## src/rtl/alu_seq_consumer.sv

```systemverilog
// Consumer side of the keypad operand handshake: samples a/b on a start_alu
// rising edge and runs add/sub in one cycle, or mul/div as W-step datapaths.
module alu_seq_consumer #(
    parameter int W = 4
) (
    input  logic           clk_50HZ,
    input  logic           rst,
    input  logic [W-1:0]   a,
    input  logic [W-1:0]   b,
    input  logic [1:0]     op,
    input  logic           start_alu,
    output logic [2*W-1:0] result,
    output logic [W-1:0]   remainder,
    output logic           busy,
    output logic           done,
    output logic           err,
    output logic [3:0]     alu_current_state
);

    localparam int CW = (W > 1) ? $clog2(W) : 1;

    typedef enum logic [3:0] {
        IDLE = 4'b0001,
        LOAD = 4'b0010,
        CALC = 4'b0100,
        DONE = 4'b1000
    } state_t;

    state_t state, state_nx;

    logic           start_d;
    logic [W-1:0]   a_r, b_r;
    logic [1:0]     op_r;
    logic [CW-1:0]  cnt;
    logic [2*W-1:0] acc, mcand, acc_nx;
    logic [W-1:0]   mplier;
    logic [W-1:0]   quo, dvd, rem_r;
    logic [W:0]     trial;
    logic [W-1:0]   diff, rem_nx, quo_nx;
    logic           qbit, last, div0, start;

    assign start = start_alu & ~start_d;
    assign last  = (cnt == CW'(W - 1));
    assign div0  = (op_r == 2'b11) && (b_r == '0);

    // One shift-add step and one restoring-division step per CALC cycle
    always_comb begin
        acc_nx = acc + (mplier[0] ? mcand : '0);
        trial  = {rem_r, dvd[W-1]};
        qbit   = (trial >= {1'b0, b_r});
        diff   = trial[W-1:0] - b_r;
        rem_nx = qbit ? diff : trial[W-1:0];
        quo_nx = {quo[W-2:0], qbit};
    end

    always_comb begin
        state_nx = state;
        unique case (state)
            IDLE:    if (start) state_nx = LOAD;
            LOAD:    state_nx = div0 ? DONE : CALC;
            CALC:    if (!op_r[1] || last) state_nx = DONE;
            DONE:    if (!start_alu) state_nx = IDLE;
            default: state_nx = IDLE;
        endcase
    end

    always_ff @(posedge clk_50HZ) begin
        if (!rst) begin
            state     <= IDLE;
            start_d   <= 1'b1;
            result    <= '0;
            remainder <= '0;
            err       <= 1'b0;
            a_r       <= '0;
            b_r       <= '0;
            op_r      <= '0;
            cnt       <= '0;
            acc       <= '0;
            mcand     <= '0;
            mplier    <= '0;
            quo       <= '0;
            dvd       <= '0;
            rem_r     <= '0;
        end else begin
            state   <= state_nx;
            start_d <= start_alu;
            unique case (state)
                IDLE: begin
                    if (start) begin
                        a_r  <= a;
                        b_r  <= b;
                        op_r <= op;
                    end
                end
                LOAD: begin
                    err    <= 1'b0;
                    cnt    <= '0;
                    acc    <= '0;
                    mcand  <= {{W{1'b0}}, a_r};
                    mplier <= b_r;
                    quo    <= '0;
                    dvd    <= a_r;
                    rem_r  <= '0;
                    if (div0) begin
                        err       <= 1'b1;
                        result    <= '1;
                        remainder <= a_r;
                    end
                end
                CALC: begin
                    cnt    <= cnt + CW'(1);
                    acc    <= acc_nx;
                    mcand  <= mcand << 1;
                    mplier <= mplier >> 1;
                    quo    <= quo_nx;
                    dvd    <= dvd << 1;
                    rem_r  <= rem_nx;
                    // Outputs change only on the exiting cycle
                    unique case (op_r)
                        2'b00: begin
                            result    <= {{W{1'b0}}, a_r} + {{W{1'b0}}, b_r};
                            remainder <= '0;
                        end
                        2'b01: begin
                            result    <= {{W{1'b0}}, a_r} - {{W{1'b0}}, b_r};
                            remainder <= '0;
                        end
                        2'b10: begin
                            if (last) begin
                                result    <= acc_nx;
                                remainder <= '0;
                            end
                        end
                        default: begin
                            if (last) begin
                                result    <= {{W{1'b0}}, quo_nx};
                                remainder <= rem_nx;
                            end
                        end
                    endcase
                end
                default: ;
            endcase
        end
    end

    assign busy              = (state == LOAD) || (state == CALC);
    assign done              = (state == DONE);
    assign alu_current_state = state;

endmodule

```

## config.mk

```make
export PLATFORM = asap7
export DESIGN_NAME = alu_seq_consumer
export DESIGN_NICKNAME = d
export VERILOG_FILES = /design/src/rtl/alu_seq_consumer.sv
export SDC_FILE = /design/constraint.sdc
export NUM_CORES = 1
export LEC_CHECK = 0
export ABC_AREA = 0
export BUFFER_PORTS_ARGS = -buffer_cell BUFx3_ASAP7_75t_R
export CAP_MARGIN = 40
export CORE_AREA = 1.5 1.5 10.8 11
export CORNER = BC
export DETAILED_ROUTE_END_ITERATION = 10
export DIE_AREA = 0 0 12.3 12.5
export PLACE_DENSITY_LB_ADDON = 0.08
export RECOVER_POWER = 100
export SLEW_MARGIN = 20
export SYNTH_ARGS = -nofsm -noshare
export SYNTH_HDL_FRONTEND = slang
export SYNTH_SLANG_ARGS = --single-unit
```

## constraint.sdc

```tcl
# times in ps, capacitances in fF
create_clock -name clk_50HZ -period 470 [get_ports clk_50HZ]
set_input_delay 47 -clock clk_50HZ [delete_from_list [all_inputs] [get_ports clk_50HZ]]
set_output_delay 47 -clock clk_50HZ [all_outputs]
set_load 5 [all_outputs]
```

==> results of run 1 <==
-- worst register-to-register path, stage delays in order, from the launching register on --
cell,delay [ps]
DFFHQNx1,52
NAND2x1,12
OR3x1,21
BUFx2,43
AND2x2,47
INVx1,71
NAND3x2,35
OR3x1,39
AO21x1,19
OA211x2,25
-- kinds of logic (layout without fill, tap and decap cells) --
| group | count (synthesis) | after routing | share of synthesized area, % |
|---|---|---|---|
| simple gates | 125 | 125 | 22.64 |
| compound gates | 109 | 109 | 25.86 |
| buf+inv | 79 | 97 | 9.075 |
| flops | 57 | 57 | 33.05 |
| xor+xnor | 18 | 18 | 5.741 |
| fa+ha+maj | 10 | 10 | 3.624 |
-- area by class of cell --
| class | instances | area share, % |
|---|---|---|
| Timing Repair Buffer | 32 | 4.588 |
| Clock inverter | 2 | 0.2683 |
| Sequential cell | 57 | 30.59 |
| Multi-Input combinational cell | 262 | 53.39 |
| Tap cell | 68 | 3.649 |
| Clock buffer | 14 | 3.515 |
| Inverter | 49 | 3.998 |
-- flip-flops by register name, summed over array words and instances (netlist names) --
register / flops
err: 1
mcand: 8
mplier: 4
quo: 3
a_r: 4
rem_r: 4
alu_current_state: 4
remainder: 4
result: 8
b_r: 4
op_r: 2
cnt: 2
start_d: 1
acc: 8
-- power groups by stage --
stage                     Combinational (mW)  Sequential [mW]  Clock [mW]
after floorplan                        0.113            0.222           0
after global placement                 0.126            0.229           0
after detailed placement               0.126            0.229           0
after CTS                              0.127            0.221       0.177
after global routing                   0.129            0.222       0.185
final                                  0.123            0.221       0.177
-- how the worst min path moves through the flow --
stage                 to      start
2_1_floorplan  mplier[3]  mplier[3]
3_3_place_gp   mplier[3]  mplier[3]
3_5_place_dp   mplier[3]  mplier[3]
4_1_cts          start_d  start_alu
5_1_grt          start_d  start_alu
6_report         start_d  start_alu
-- metal layers --
layer	global-route usage (%)	vias up	routed length (um)
M3	16.34	178	485
M1	-	1359	-
M4	2.293	29	78
M6	0	0	0
M5	2.207	0	25
M2	17.96	1897	384
M7	0	-	0
-- Yosys cell counts, types with 4 or more instances --
master and instances:
DFFHQNx1 57, INVx1 46, AND2x2 31, NAND2x1 28, OA211x2 28, BUFx2 26, OA21x2 22, AO21x1 20
NOR2x1 18, XNOR2x2 14, OR3x1 12, AND3x1 11, OAI22x1 10, OR2x2 10, AND4x1 8, AO221x1 7
FAx1 7, AO22x1 4, AOI21x1 4, OA22x2 4, XOR2x2 4
-- stage by stage --
stage          hold slack (ps)  cells  utilization [%]  instance area (sq um)
2_1_floorplan            44.25    398                -                  50.29
3_3_place_gp             45.39    468            61.88                  52.77
3_5_place_dp             46.70    468            61.88                  52.77
4_1_cts                  11.73    484            64.30                  54.82
5_1_grt                  9.499    484            63.73                  54.34
6_report                 12.24    484            63.73                  54.34
==> summary.md, run 1 <==
| Metric | Value |
|---|---|
| Status | `finished clean` |
| Final hold violations | `0` |
| Pin count of the biggest net entering global routing | `55` |
| CP Capture Type | `primary output` |
| Area leader, netlist | `DFFHQNx1` |
| Yosys cell types | `37` |
| First-pass iteration count of the detailed router | `4` |
| Worst-path clk slew | `25 ps` |
| Min cycle time layout | `375.8 ps` |
| R2R depth | `9` |
| Most numerous cell on the critical path | `BUFx2` |
| I/O Buffers | `31` |
| Critical R2R Capture | `result[5]` |
| Leak | `36.36 nW` |
| Max clock buf depth | `2` |
| Power Total | `0.5210 mW` |
| Post-Syn Nets | `418` |
| Initial Utilization | `58.98%` |
| Net Sw Power | `0.1572 mW` |
| Switch share | `30.17%` |
| Hold depth | `3` |
| Layout Area Growth over Synthesis | `8.061%` |
| Ant diodes | `0` |
| Vias in the first global route | `3191` |
| Maximum VDD drop | `2868 uV` |
| Worst Path Buf+Inv | `3` |
| Worst setup slack after layout | `94.16 ps` |
| GP Congestion | `0.5499` |
| Clock skew | `4.445 ps` |
| Critical path class | `flop to primary output` |
| GRT Util Overall | `8.010%` |
| Syn Area/Cell | `0.1263 sq um` |
| HPWL Detailed | `693.1 um` |
| Setup TNS | `0 ps` |
| Clock Power Share | `34.0%` |
| Post-CTS Hold Fix Bufs | `0` |
| Via-to-Cell Ratio | `7.155` |
| Reg2Reg Launch Point | `alu_current_state[0]` |
| P per Cell Area | `9588 nW/um^2` |
| First-pass GRT wire length | `1.580 mm` |
| Footprint of the multi-input gates | `29.01 sq um` |
| Clk sink count | `57` |
| I/O pins | `32` |
| WP depth | `6` |
| Area of the core | `85.26 sq um` |
| Die Span X | `12.30 um` |
| Worst Setup EP | `busy` |
| DRT iter0 DRCs | `81` |
| R2r setup slk | `106 ps` |
| Flip-flop and latch area | `16.62 sq um` |
| Largest cells by area after synthesis | `DFFHQNx1, OA211x2, AND2x2` |
| Htree depth | `3` |
| Critical path fanouts, max | `28` |
| # DRC | `0` |
| Fill cells | `495` |
| Internal power | `0.3638 mW` |
| CP max stage delay | `71 ps` |
| Crit path max-delay family | `buffers and inverters` |
| Post-Syn Instances | `398` |
| Period utilisation layout | `79.96%` |
| Rows | `34` |
| Via count | `3463` |
| Ys Warns | `1` |
| FF+latch count, synth | `57` |
| Commonest non-fill, non-tap cell in the layout | `DFFHQNx1` |
| Startpoint types | `flop` |
| Worst EP arrival | `329 ps` |
| Root buffer cell | `BUFx2` |
| Die Ht | `12.50 um` |
| Slew @ Worst Pin | `156.7 ps` |
| Post-synthesis sequential area ratio | `33.05%` |
| RSZ-0062 raised after global routing | `no` |
| Synth async-reset ratio | `0%` |
| Ratio of cells with drive above 1 in the final layout | `41.11%` |
| Resized Gates After CTS | `0` |
| Post-Route WL | `974 um` |
| Sequential Power Share | `42.4%` |
| DIE AREA | `153.8 sq um` |
| Post-CTS setup buffers | `0` |
| Number of max-cap violations | `0` |
| Clock latency on the worst-skew pair | `46 ps` |
| Commonest non-fill, non-tap cells in the layout | `DFFHQNx1, INVx1, AND2x2, BUFx2` |
| Rel. slew slack | `51.04%` |
| Cell chain of the critical path | `NAND2x1 > OR3x1 > BUFx2 > AND2x2 > INVx1 > BUFx2` |
| Final setup fails | `0` |
| Crit path from | `alu_current_state[0]` |
| Post-route ant nets | `0` |
| Nets | `431` |
| Top_reg_cell synth | `DFFHQNx1` |
| Hold Crit Class | `input pin to flop` |
| CTS tree | `done` |
| Post-place setup slack | `173.9 ps` |
| CTS buffer count | `9` |
| Synthesized area | `50.29 sq um` |
| Logic gate share of total power | `23.6%` |
| Top cell type's share of synthesized area | `33.05%` |
| Worst EP required | `423 ps` |
| Final Max Tran Viols | `0` |
| Slowest CP cell | `INVx1` |
| Wirelength per Cell | `2.012 um` |
| Remaining Overflow, GRT | `0` |
| Fmax | `2.661 GHz` |
Note: power is estimated with default switching activity, not from simulation.
==> run 2, diff against run 1 <==
- CORE_AREA: 1.5 1.5 10.8 11 -> 1.5 1.5 11.3 11.5
- DIE_AREA: 0 0 12.3 12.5 -> 0 0 12.8 13
- clock period: 470 -> 307 ps (I/O delays scaled with it)
==> run 2 against run 1 <==
Against the previous run: sequential share of layout area is 0.27 points lower; combinational power is 62% higher; total power is 44% higher; largest power group unchanged; via count is 1.4% lower; wire length is 0.41% higher; register-to-register slack worse by 68 ps; global-route usage is 0.57 points lower; cell count is 2.9% higher; critical path type is now flop to flop; design area is 0.89% higher; critical endpoint is now result[0]; die area is 8.2% higher; core utilization is 6.0 points lower; first-iteration DRC count is 16% higher.
==> summary.md, run 2 (same netlist as run 1, synthesis figures left out) <==
| Metric | Value |
|---|---|
| Worst EP required | `350 ps (-73 ps)` |
| Clk sink count | `57 (unchanged)` |
| Min cycle time layout | `269.0 ps` |
| Die Span X | `12.80 um (+4.1%)` |
| DIE AREA | `166.4 sq um (+8.2%)` |
| Period utilisation layout | `87.61%` |
| Hold Crit Class | `input pin to flop` |
| Finished Cell Area | `54.82 sq um (+0.89%)` |
| Placed Instance Area | `53.49 sq um (+1.4%)` |
| Worst-path clk slew | `23 ps (-2 ps)` |
| Root buffer cell | `BUFx2` |
| Power Total | `0.7479 mW (+44%)` |
| DRT iter0 DRCs | `94 (+16%)` |
| Critical path fanouts, max | `8 (-71%)` |
| Post-CTS setup buffers | `0 (unchanged)` |
| R2r setup slk | `38 ps (-68 ps)` |
| Startpoint types | `flop` |
| Wirelength per Cell | `1.964 um (-2.4%)` |
| # DRC | `0 (unchanged)` |
| CP max stage delay | `48 ps (-23 ps)` |
| Clock skew | `3.935 ps (-0.5097 ps)` |
| Worst EP arrival | `312 ps (-17 ps)` |
| Commonest non-fill, non-tap cells in the layout | `DFFHQNx1, INVx1, BUFx2` |
| Max clock buf depth | `2 (unchanged)` |
| Critical path class | `flop to flop` |
| Ratio of cells with drive above 1 in the final layout | `42.72% (+1.6 points)` |
| Layout Area Growth over Synthesis | `9.018%` |
| Remaining Overflow, GRT | `0 (unchanged)` |
| Vias in the first global route | `3297 (+3.3%)` |
| HPWL Detailed | `711.7 um (+2.7%)` |
| Post-CTS Hold Fix Bufs | `1 (+1)` |
| Via-to-Cell Ratio | `6.855 (-4.2%)` |
| WHS | `3.817 ps (-8.421 ps)` |
| Final setup fails | `0 (unchanged)` |
| First-pass iteration count of the detailed router | `4 (unchanged)` |
| Rel. slew slack | `54.31% (+3.3 points)` |
| CTS buffer count | `9 (unchanged)` |
| Ant diodes | `0 (unchanged)` |
| Pin count of the biggest net entering global routing | `55 (unchanged)` |
| Rows | `36 (+5.9%)` |
| GP Congestion | `0.5549 (+0.91%)` |
| Fmax | `3.718 GHz` |
| Slowest CP cell | `DFFHQNx1` |
| I/O Buffers | `31 (unchanged)` |
| Crit path max-delay family | `compound AO/OA/AOI/OAI gates` |
| CP Capture Type | `flop` |
| Area of the core | `95.00 sq um (+11%)` |
| Cell chain of the critical path | `INVx1 > FAx1 > INVx1 > FAx1 > MAJx2 > OR2x2 > OA211x2 > AO21x1 > OR3x1 > OA211x2` |
| Top Registers | `acc (8), mcand (8), result (8)` |
| Commonest non-fill, non-tap cell in the layout | `DFFHQNx1` |
| I/O pins | `32 (unchanged)` |
| RSZ-0062 raised after global routing | `no` |
| P per Cell Area | `13640 nW/um^2 (+42%)` |
| Initial Utilization | `52.93% (-6.0 points)` |
| Maximum VDD drop | `3098 uV (+8.0%)` |
| Htree depth | `3 (unchanged)` |
| Post-route ant nets | `0 (unchanged)` |
| Layout Utilization | `57.70% (-6.0 points)` |
| Resized Gates After CTS | `0 (unchanged)` |
| Fill cells | `566 (+14%)` |
| Post-Route WL | `978 um (+0.41%)` |
| Leak | `36.92 nW (+1.5%)` |
| Via count | `3414 (-1.4%)` |
| Status | `finished clean` |
| Slew @ Worst Pin | `146.2 ps (-10.46 ps)` |
| GRT Util Overall | `7.436% (-0.57 points)` |
| Die Ht | `13 um (+4.0%)` |
| First-pass GRT wire length | `1.594 mm (+0.89%)` |
| Setup TNS | `0 ps (unchanged)` |
| Nets | `442 (+2.6%)` |
| Clock latency on the worst-skew pair | `45 ps (about the same)` |
| Final Max Tran Viols | `0 (unchanged)` |
| Worst Path Buf+Inv | `2 (-1)` |
| Final hold violations | `0 (unchanged)` |
| CTS tree | `done` |
| Number of max-cap violations | `0 (unchanged)` |
run 2: final cells by class:
| class | instances | area, sq um | area share [%] |
|---|---|---|---|
| Multi-Input combinational cell | 262 | 28.90 | 52.71 |
| Sequential cell | 57 | 16.62 | 30.32 |
| Timing Repair Buffer | 43 | 3.383 | 6.170 |
| Inverter | 49 | 2.245 | 4.096 |
| Tap cell | 72 | 2.100 | 3.830 |
| Clock buffer | 14 | 1.502 | 2.739 |
| Clock inverter | 1 | 0.07290 | 0.1330 |
run 2: stage by stage:
stage | worst slack, ps | cells
3_3_place_gp | 40.86 | 479
4_1_cts | 38.43 | 495
3_5_place_dp | 34.94 | 479
6_report | 38.04 | 498
2_1_floorplan | 21.62 | 398
5_1_grt | 31.63 | 498
run 2: worst paths after layout:
check	from	end	cells past startpoint
hold / removal	a[0]	a_r[0]	2
setup / recovery	b_r[1]	result[0]	10
setup reg to reg	b_r[1]	result[0]	10
hold reg to reg	mplier[3]	mplier[3]	2
run 2: metal layers:
layer / vias up / wire [um] / GRT usage (%) / part of all wire (%)
M7: - / 0 / 0 / 0
M6: 0 / 0 / 0 / 0
M5: 0 / 19 / 2.114 / 1.9
M4: 27 / 68 / 2.168 / 7.0
M3: 138 / 485 / 14.96 / 50
M2: 1867 / 404 / 16.83 / 41
M1: 1382 / - / - / -
run 2: where the power goes:
part	leakage, nW	switching [mW]	internal [mW]
combinational	26.4	0.108	0.0909
clock	1.21	0.103	0.114
sequential	9.33	0.0207	0.311
total	36.9	0.232	0.516
==> run 3, diff against run 2 <==
- ABC_AREA: 0 -> 1
- CELL_PAD_IN_SITES_DETAIL_PLACEMENT: unset -> 0
- CELL_PAD_IN_SITES_GLOBAL_PLACEMENT: unset -> 1
- CORE_AREA: 1.5 1.5 11.3 11.5 -> 1.5 1.5 12.7 12.9
- DIE_AREA: 0 0 12.8 13 -> 0 0 14.2 14.4
==> run 3 against run 2 <==
Against the previous run: clock skew shrank 1.1 ps; clock-buffer cell count unchanged; worst hold slack improved by 5.1 ps; clock power rose by 7%; setup slack lost 0.70 ps; design area grew 5.9%; critical path type is now flop to primary output; critical endpoint is now busy; highest routed layer unchanged.
==> summary.md, run 3 <==
| Metric | Value |
|---|---|
| Status | `finished clean` |
| Post-Syn Nets | `440 (+5.3%)` |
| Worst EP required | `276 ps (-73 ps)` |
| Ratio of cells with drive above 1 in the final layout | `33.69% (-9.0 points)` |
| Synth async-reset ratio | `0% (unchanged)` |
| RSZ-0062 raised after global routing | `no` |
| Ant diodes | `0 (unchanged)` |
| Slew @ Worst Pin | `130.0 ps (-16.19 ps)` |
| Clk sink count | `57 (unchanged)` |
| Area leader, netlist | `DFFHQNx1` |
| Die Ht | `14.40 um (+11%)` |
| Power Total | `0.5900 mW (-21%)` |
| Area of the core | `123.7 sq um (+30%)` |
| Root buffer cell | `BUFx4` |
| Rel. slew slack | `59.37% (+5.1 points)` |
| Hold depth | `3 (+1)` |
| Post-Syn Instances | `420 (+5.5%)` |
| Layout Area Growth over Synthesis | `10.76%` |
| Number of max-cap violations | `0 (unchanged)` |
| P per Cell Area | `10160 nW/um^2 (-26%)` |
| Yosys cell types | `38 (+2.7%)` |
| Top_reg_cell synth | `DFFHQNx1` |
| Final setup fails | `0 (unchanged)` |
| # DRC | `0 (unchanged)` |
| Die Span X | `14.20 um (+11%)` |
| Critical path class | `flop to primary output` |
| FF+latch count, synth | `57 (unchanged)` |
| Fill cells | `692 (+22%)` |
| Initial Utilization | `42.37% (-11 points)` |
| Commonest non-fill, non-tap cells in the layout | `INVx1, DFFHQNx1, NAND2x1, OA21x2, NOR2x1` |
| Post-synthesis sequential area ratio | `31.70% (-1.4 points)` |
| Max clock buf depth | `2 (unchanged)` |
| Final hold violations | `0 (unchanged)` |
| Setup TNS | `0 ps (unchanged)` |
| Commonest cells post-synth | `INVx1, DFFHQNx1, OA21x2` |
| WHS | `8.932 ps (+5.114 ps)` |
| Post-Route WL | `1.085 mm (+11%)` |
| Slowest CP cell | `DFFHQNx1` |
| I/O Buffers | `31 (unchanged)` |
| Flip-flop and latch area | `16.62 sq um (unchanged)` |
| Ys Warns | `1 (unchanged)` |
| Commonest non-fill, non-tap cell in the layout | `INVx1` |
| Via count | `3525 (+3.3%)` |
| Period utilisation layout | `87.84% (+0.23 points)` |
| Fin cells | `548 (+10%)` |
| Min cycle time layout | `269.7 ps (+0.7046 ps)` |
| Top cell type's share of synthesized area | `31.70% (-1.4 points)` |
| Hold Crit Class | `input pin to flop` |
| Top Registers | `acc (8), mcand (8), result (8)` |
| Post-CTS setup buffers | `0 (unchanged)` |
| Post-Place Cells | `522 (+9.0%)` |
| Htree depth | `3 (unchanged)` |
| Largest cells by area after synthesis | `DFFHQNx1, OA21x2, NAND2x1` |
| Footprint of the multi-input gates | `30.85 sq um (+6.8%)` |
| Via-to-Cell Ratio | `6.432 (-6.2%)` |
| M3 WL | `502 um (+3.5%)` |
| Layout Utilization | `46.93% (-11 points)` |
| Wire length on M2 | `500 um (+24%)` |
| R2R depth | `7 (-3)` |
| Worst-path clk slew | `16 ps (-8 ps)` |
| Fmax | `3.708 GHz (-0.26%)` |
| CP Capture Type | `primary output` |
| Startpoint types | `flop` |
| Resized Gates After CTS | `0 (unchanged)` |
| CTS buffer count | `9 (unchanged)` |
| DRT iter0 DRCs | `60 (-36%)` |
| I/O pins | `32 (unchanged)` |
| Most frequent cell after synthesis | `INVx1` |
| DIE AREA | `204.5 sq um (+23%)` |
| First-pass GRT wire length | `1.736 mm (+8.9%)` |
| Pin count of the biggest net entering global routing | `38 (-31%)` |
| Maximum VDD drop | `3577 uV (+15%)` |
| Remaining Overflow, GRT | `0 (unchanged)` |
| GRT Util Overall | `6.827% (-0.61 points)` |
| First-pass iteration count of the detailed router | `3 (-1)` |
| Wirelength per Cell | `1.980 um (+0.82%)` |
| Cell chain of the critical path | `INVx1 > OR4x1 > NAND2x2 > BUFx2 > BUFx2` |
| Nets | `482 (+9.0%)` |
| CP max stage delay | `45 ps (-3 ps)` |
| Post-route ant nets | `0 (unchanged)` |
| Vias in the first global route | `3372 (+2.3%)` |
| Synthesized area | `52.43 sq um (+4.3%)` |
| M4 WL | `59 um (-13%)` |
| Clock latency on the worst-skew pair | `46 ps (+2 ps)` |
| Most numerous cell on the critical path | `BUFx2` |
| Syn Area/Cell | `0.1248 sq um (-1.2%)` |
| Final Max Tran Viols | `0 (unchanged)` |
| CTS tree | `done` |
| Critical path fanouts, max | `19 (+11)` |
| HPWL Detailed | `807.5 um (+13%)` |
| Post-CTS Hold Fix Bufs | `11 (+10)` |
| GP Congestion | `0.5322 (-4.1%)` |
| Worst EP arrival | `239 ps (-73 ps)` |
| Rows | `41 (+14%)` |
| Clock skew | `2.793 ps (-1.142 ps)` |
| Leak | `37.36 nW (+1.2%)` |
## run 3: cell types whose count changed in the layout (fill, tap and decap cells not counted), sizes merged, moves of 7 or more
cell,change
XOR2,+11
NAND2,+14
AO221,-7
XNOR2,-11
AND4,-7
OR2,-8
NOR2,+22
OA21,+18
AOI21,+24
INV,+13
OA211,-24
AND2,-11
OAI21,+13
OR3,-14
## run 3: cell type report
class / instances / share of cell area, %
Inverter: 62 / 4.795
Timing Repair Buffer: 48 / 6.427
Tap cell: 82 / 4.118
Sequential cell: 57 / 28.62
Clock buffer: 14 / 2.787
Clock inverter: 1 / 0.1255
Multi-Input combinational cell: 284 / 53.13
## run 3: where the power goes
part / leakage, nW / switching [mW] / total, mW / internal, mW
clock network: 1.31 / 0.108 / 0.232 / 0.124
registers: 9.33 / 0.00515 / 0.291 / 0.285
logic: 26.7 / 0.0364 / 0.0670 / 0.0306
## run 3: final timing paths
path                        to            startpoint  slack [ps]
setup / recovery          busy  alu_current_state[2]          37
hold / removal         op_r[1]                 op[1]           9
setup reg to reg  remainder[1]  alu_current_state[3]          49
hold reg to reg      result[5]             result[5]          46
## run 3: per-stage QoR
stage / instance area, sq um / worst slack [ps]
finish: 58.07 / 37.33
global route: 58.07 / 25.87
CTS: 58.66 / 49.05
detailed placement: 56.16 / 54.33
global placement: 56.16 / 57.14
floorplan: 52.43 / 73.76
## run 3: routing by layer
layer / vias up / global-route usage, % / part of all wire, %
M3: 125 / 12.46 / 46
M7: - / 0 / 0
M4: 23 / 2.381 / 5.4
M2: 1936 / 16.71 / 46
M5: 0 / 1.996 / 2.0
M6: 0 / 0 / 0
M1: 1441 / - / -
## run 3: worst max-delay path, delay by kind of cell (launching register included)
family                 cells  cell delay (ps)
and+or+nand+nor            2               53
buffers and inverters      3               91
DFF                        1               45
## run 3: kinds of logic after synthesis
family                     count (synthesis)  share of synthesized area, %
AOI/OAI and AO/OA                        134                         28.53
xor gates and xnor gates                  18                         5.506
adders and majority gates                  7                         2.725
buffers and inverters                     79                         8.982
DFF                                       57                         31.70
and+or+nand+nor                          125                         22.55
